`src/rtl/hrange_pkg.sv`:
```
`default_nettype none
// ============================================================================
//  Module      : hrange_pkg
//  Description : Shared types and constants for the hrange generator arbiter.
//  Revision    : 1.0  initial release
// ============================================================================
package hrange_pkg;

  localparam int WIDTH_DEFAULT = 32;
  localparam int N_REQ_DEFAULT = 4;

  // Arbiter ownership state: IDLE can launch, BUSY routes the stream to owner.
  typedef enum logic [0:0] {
    ARB_IDLE = 1'b0,
    ARB_BUSY = 1'b1
  } arb_state_e;

  // Round-robin successor that wraps at the requester count, not at a power of 2.
  function automatic int rr_next(input int idx, input int n);
    return (idx + 1 >= n) ? 0 : idx + 1;
  endfunction

endpackage
`default_nettype wire

```
`src/rtl/hrange_arbiter_rr_pick.sv`:
```
`default_nettype none
// ============================================================================
//  Module      : hrange_arbiter_rr_pick
//  Description : Combinational round-robin picker. Returns the first asserted
//                request at or after the pointer, wrapping at N_REQ.
//  Revision    : 1.0  initial release
// ============================================================================
module hrange_arbiter_rr_pick #(
  parameter  int N_REQ = 4,
  localparam int IDX_W = $clog2(N_REQ)
) (
  input  logic [N_REQ-1:0] req_i,
  input  logic [IDX_W-1:0] ptr_i,
  output logic             any_o,
  output logic [IDX_W-1:0] idx_o
);

  int               w_sum;
  logic [IDX_W-1:0] w_cand;
  logic             w_found;

  // Scan candidates ptr, ptr+1, ... (mod N_REQ); the first hit wins.
  always_comb begin
    w_sum   = 0;
    w_cand  = '0;
    w_found = 1'b0;
    idx_o   = '0;
    for (int k = 0; k < N_REQ; k++) begin
      w_sum = int'(ptr_i) + k;
      if (w_sum >= N_REQ) begin
        w_sum = w_sum - N_REQ;
      end
      w_cand = IDX_W'(w_sum);
      if (!w_found && req_i[w_cand]) begin
        w_found = 1'b1;
        idx_o   = w_cand;
      end
    end
    any_o = w_found;
  end

endmodule
`default_nettype wire

```
`src/rtl/hrange_arbiter.sv`:
```
`default_nettype none
// ============================================================================
//  Module      : hrange_arbiter
//  Description : Shares one hrange generator among N_REQ callers. Grants start
//                requests round-robin, launches the generator with the
//                winner's arguments and routes the ready/valid stream and the
//                done pulse between generator and owner until exhaustion.
//  Revision    : 1.0  initial release
// ============================================================================
module hrange_arbiter
  import hrange_pkg::*;
#(
  parameter  int N_REQ = N_REQ_DEFAULT,
  parameter  int WIDTH = WIDTH_DEFAULT,
  localparam int IDX_W = $clog2(N_REQ)
) (
  input  logic                   _clock,
  input  logic                   _reset_n,
  // caller side
  input  logic [N_REQ-1:0]       req_start,
  input  logic [N_REQ*WIDTH-1:0] req_base,
  input  logic [N_REQ*WIDTH-1:0] req_limit,
  input  logic [N_REQ*WIDTH-1:0] req_step,
  output logic [N_REQ-1:0]       req_grant,
  input  logic [N_REQ-1:0]       req_ready,
  output logic [N_REQ-1:0]       req_valid,
  output logic [WIDTH-1:0]       req_0,
  output logic [N_REQ-1:0]       req_done,
  output logic                   busy,
  output logic [IDX_W-1:0]       owner,
  // generator side
  output logic                   gen_reset,
  output logic                   gen_start,
  output logic [WIDTH-1:0]       gen_base,
  output logic [WIDTH-1:0]       gen_limit,
  output logic [WIDTH-1:0]       gen_step,
  output logic                   gen_ready,
  input  logic                   gen_valid,
  input  logic                   gen_done,
  input  logic [WIDTH-1:0]       gen_0
);

  arb_state_e       state_q, state_d;
  logic [IDX_W-1:0] rr_ptr_q, rr_ptr_d;
  logic [IDX_W-1:0] owner_q, owner_d;

  logic             w_any;
  logic [IDX_W-1:0] w_win;
  logic             w_launch;

  logic [WIDTH-1:0] w_base  [N_REQ];
  logic [WIDTH-1:0] w_limit [N_REQ];
  logic [WIDTH-1:0] w_step  [N_REQ];

  // Unpack the flat per-caller argument buses into indexable arrays.
  for (genvar gi = 0; gi < N_REQ; gi++) begin : g_unpack
    assign w_base[gi]  = req_base [gi*WIDTH +: WIDTH];
    assign w_limit[gi] = req_limit[gi*WIDTH +: WIDTH];
    assign w_step[gi]  = req_step [gi*WIDTH +: WIDTH];
  end

  hrange_arbiter_rr_pick #(
    .N_REQ (N_REQ)
  ) u_rr_pick (
    .req_i (req_start),
    .ptr_i (rr_ptr_q),
    .any_o (w_any),
    .idx_o (w_win)
  );

  // A launch needs an idle generator, a pending request and reset released.
  assign w_launch = (state_q == ARB_IDLE) && w_any && _reset_n;

  // Next-state: grant moves ownership and advances the pointer past the winner.
  always_comb begin
    state_d  = state_q;
    rr_ptr_d = rr_ptr_q;
    owner_d  = owner_q;
    case (state_q)
      ARB_IDLE: begin
        if (w_launch) begin
          state_d  = ARB_BUSY;
          owner_d  = w_win;
          rr_ptr_d = IDX_W'(rr_next(int'(w_win), N_REQ));
        end
      end
      ARB_BUSY: begin
        if (gen_done) begin
          state_d = ARB_IDLE;
        end
      end
      default: begin
        state_d = ARB_IDLE;
      end
    endcase
  end

  // State, pointer and owner registers; reset aborts any stream silently.
  always_ff @(posedge _clock or negedge _reset_n) begin
    if (!_reset_n) begin
      state_q  <= ARB_IDLE;
      rr_ptr_q <= '0;
      owner_q  <= '0;
    end else begin
      state_q  <= state_d;
      rr_ptr_q <= rr_ptr_d;
      owner_q  <= owner_d;
    end
  end

  // Zero-latency routing: launch args in IDLE, owner's stream in BUSY.
  always_comb begin
    req_grant = '0;
    req_valid = '0;
    req_done  = '0;
    req_0     = '0;
    gen_start = 1'b0;
    gen_base  = '0;
    gen_limit = '0;
    gen_step  = '0;
    gen_ready = 1'b0;
    case (state_q)
      ARB_IDLE: begin
        if (w_launch) begin
          gen_start        = 1'b1;
          gen_base         = w_base[w_win];
          gen_limit        = w_limit[w_win];
          gen_step         = w_step[w_win];
          req_grant[w_win] = 1'b1;
        end
      end
      ARB_BUSY: begin
        gen_ready          = req_ready[owner_q];
        req_valid[owner_q] = gen_valid;
        req_done[owner_q]  = gen_done;
        req_0              = gen_0;
      end
      default: begin
        gen_ready = 1'b0;
      end
    endcase
  end

  assign gen_reset = ~_reset_n;
  assign busy      = (state_q == ARB_BUSY);
  assign owner     = owner_q;

endmodule
`default_nettype wire
```
`config.mk`:
```
export PLATFORM = asap7
export DESIGN_NAME = hrange_arbiter
export DESIGN_NICKNAME = d
export VERILOG_FILES = /design/src/rtl/hrange_pkg.sv /design/src/rtl/hrange_arbiter_rr_pick.sv /design/src/rtl/hrange_arbiter.sv
export SDC_FILE = /design/constraint.sdc
export NUM_CORES = 1
export LEC_CHECK = 0
export BUFFER_PORTS_ARGS = -buffer_cell BUFx4_ASAP7_75t_R
export CAP_MARGIN = 0
export CORE_AREA = 1 1 18.7 18.9
export CORNER = TC
export CTS_CLUSTER_SIZE = 14
export DETAILED_ROUTE_END_ITERATION = 16
export DIE_AREA = 0 0 19.7 19.9
export MAX_ROUTING_LAYER = M5
export SLEW_MARGIN = 20
export SYNTH_ARGS = -nofsm -noshare
export SYNTH_HDL_FRONTEND = slang
export SYNTH_SLANG_ARGS = --single-unit
```
`constraint.sdc`:
```
# times in ps, capacitances in fF
create_clock -name _clock -period 320 [get_ports _clock]
set_input_delay 16 -clock _clock [delete_from_list [all_inputs] [get_ports _clock]]
set_output_delay 16 -clock _clock [all_outputs]
set_load 2 [all_outputs]
```
==> reports/qor.csv <==
metric,value,unit
Initial Utilization,22.67,%
Placer Congestion,0.6928,
top-area cell type share of the netlist area,31.73,%
M3 Use GR,19.95,%
H-tree depth,1,
RSZ-0062 raised after global routing,true,
total gr overflow,0,
first-pass GRT wire length,5837,um
failing checks,setup timing,
nets@finish,1660,
largest area contributor in the netlist,OA211x2,
clock sink total,5,
Worst R2R Setup Slack,19,ps
sequential power share,2.4,%
CP startpoint kind,flip-flop,
CP Capture Type,output pin,
Comb pwr share,96.0,%
worst endpoint required time,304,ps
final wirelength,4173,um
hold crit path type,input pin to flip-flop,
DRT iter0 DRCs,174,
GRT M2 Usage,26.02,%
Worst-Skew Late Latency,45,ps
Core Rows,66,
clk buf depth,2,
Area growth syn-to-layout,96.53,%
routed vias,10490,
sw power,0.0006879,W
die width,19.70,um
Syn Inst Count,681,
Final Max Tran Viols,0,
yosys warns,1,
CTS tree,done,
status,"complete, but fails checks",
layout cell share with drive strength beyond 1,78.64,%
Max Fanout on Critical Path,11,
TNS Setup,-3821,ps
Via density,7.694,
Cell variety after synth,27,
final number of setup-violating endpoints,100,
CP Class,flip-flop to output pin,
Worst slew margin,72.41,%
Clock transition at path regs,12,ps
DR WL/cell,3.062,um
Lkg Pwr,160.2,nW
FF/Latch Area,1.895,sq um
Final WS setup,-49.37,ps
die outline height,19.90,um
Final ANT Viol Nets,0,
filler cell count,1653,
port buffer count,573,
Pwr Total,0.001695,W
drt drc,0,
"Critical Path, Cell by Cell","BUFx3, BUFx3, AO21x1, AO22x1, AND2x6, BUFx6f, AO22x1, BUFx4",
CP top delay family,buffers and inverters,
ant diodes,0,
First-pass DRT Iterations,4,
Period minus WS final,369.4,ps
CP max stage cell,DFFASRHQNx1,
busiest layer in global routing,M2,
buffer and inverter count on the worst path,4,
Slew @ Worst Pin,88.29,ps
peak supply drop,2449,uV
Crit path largest cell delay,72,ps
M4 Use GR,5.939,%
#FFs+latches synth,5,
hpwl dp,3400,um
Total GRT Usage,15.60,%
vias in the first global route,9922,
"Core Util, Final",44.55,%
Cell Pwr Density,12090,nW/um^2
switch share,40.58,%
io pins,574,
largest net degree at the start of global routing,70,
die area,392.0,sq um
Root Buffer,BUFx4,
maximum clock rate,2.707,GHz
register area share after synthesis,2.657,%
clock skew,1.181,ps
final worst path period share,115.4,%
Hold Fails Final Rpt,0,
area occupied by multi-input gates,60.57,sq um
"commonest non-fill, non-tap cell in the layout",BUFx4,
worst path arrival time,353,ps
Post-Syn Area,71.33,sq um
Clk pwr share,1.7,%
max_cap viols,0,
core footprint,314.7,sq um
"top cells by area, synth","OA211x2, AO21x1, BUFx2, AO22x2, AO22x1",
TritonCTS Buffers,3,
"commonest cells after routing, fill and taps aside","BUFx4, AO21x1, OA211x2, BUFx6f, AO22x2",
Int Power,0.001007,W
Syn Area/Cell,0.1047,sq um
metal layers:
| layer | routed length (um) | vias to the layer above |
|---|---|---|
| M4 | 574 | 408 |
| M3 | 1609 | 940 |
| M2 | 1458 | 5317 |
| M1 | - | 3822 |
| M5 | 531 | 0 |
| M6 | 0 | 0 |
| M7 | 0 | - |
cell usage after synthesis, drive strengths merged:
| library cell | n |
|---|---|
| AND2 | 39 |
| AND3 | 12 |
| AO21 | 197 |
| AO211 | 1 |
| AO22 | 97 |
| AOI21 | 2 |
| AOI22 | 1 |
| AOI221 | 1 |
| BUF | 111 |
| DFFASRHQN | 5 |
| INV | 8 |
| NAND2 | 2 |
| NAND3 | 1 |
| NOR2 | 1 |
| OA21 | 2 |
| OA211 | 194 |
| OAI21 | 2 |
| OR2 | 2 |
| OR3 | 1 |
| TIEHI | 1 |
| XNOR2 | 1 |
final cells by class:
| cell class | instances | share of cell area (%) |
|---|---|---|
| sequential | 5 | 1.352 |
| multi-input combinational | 556 | 43.21 |
| tap | 132 | 2.746 |
| clock buffer | 4 | 0.2704 |
| timing repair buffer | 653 | 51.99 |
| tie | 5 | 0.1560 |
| inverter | 8 | 0.2808 |
cell families (layout without fill, tap and decap cells):
logic type	after synthesis	count (layout)	synth area share (%)
xor gates and xnor gates	1	1	0.2249
other	1	5	0.06132
and+or+nand+nor	58	58	7.686
buffers and inverters	119	665	12.90
AOI/OAI and AO/OA	497	497	76.47
DFF	5	5	2.657
worst paths after layout:
check	depth (start not counted)	endpoint	start
worst min register to register	1	busy	busy
worst min-delay path	3	busy	gen_done
max in group asynchronous	3	owner[1]	_reset_n
worst max-delay path	8	gen_limit[18]	rr_ptr_q[0]
worst max register to register	8	rr_ptr_q[1]	rr_ptr_q[0]
min in group asynchronous	3	rr_ptr_q[1]	_reset_n
power groups by stage:
stage	registers [W]	logic [W]	clock network [W]
floorplan	0.0000361	0.000972	0
global placement	0.0000407	0.00145	0
detailed placement	0.0000408	0.00145	0
CTS	0.0000400	0.00157	0.0000282
global route	0.0000409	0.00169	0.0000292
finish	0.0000401	0.00163	0.0000282
registers in the layout, summed over array words and instances, names as in the netlist:
name / cells
busy: 1
owner: 2
rr_ptr_q: 2
metrics by stage:
| step | worst slack, ps | hold WS [ps] | cells | area, sq um |
|---|---|---|---|---|
| finish | -49.37 | 3.562 | 1363 | 140.2 |
| global route | -56.31 | 3.858 | 1363 | 140.2 |
| CTS | -48.00 | 4.459 | 1359 | 137.5 |
| detailed placement | -18.27 | 18.00 | 1343 | 132.9 |
| global placement | -11.06 | 17.87 | 1343 | 132.9 |
| floorplan | 18.43 | -5.163 | 685 | 71.50 |
worst reg2reg max path: stages (launching register included):
cell	delay (ps)
DFFASRHQNx1	70
NAND2x1	12
OA211x2	49
OAI21x1	29
BUFx6f	32
BUFx12f	26
BUFx6f	22
XNOR2x2	33
OA21x2	23
repair_timing:
item / CTS / global route
gates resized for setup: 86 / 84
setup endpoints to repair: 100 / 100
endpoints found under the hold margin: 6 / 0
gates cloned: 4 / 0
hold buffers: 3 / 0
pin swaps: 11 / 27
setup buffers: 5 / 4
(Power assumes the default switching activity.)
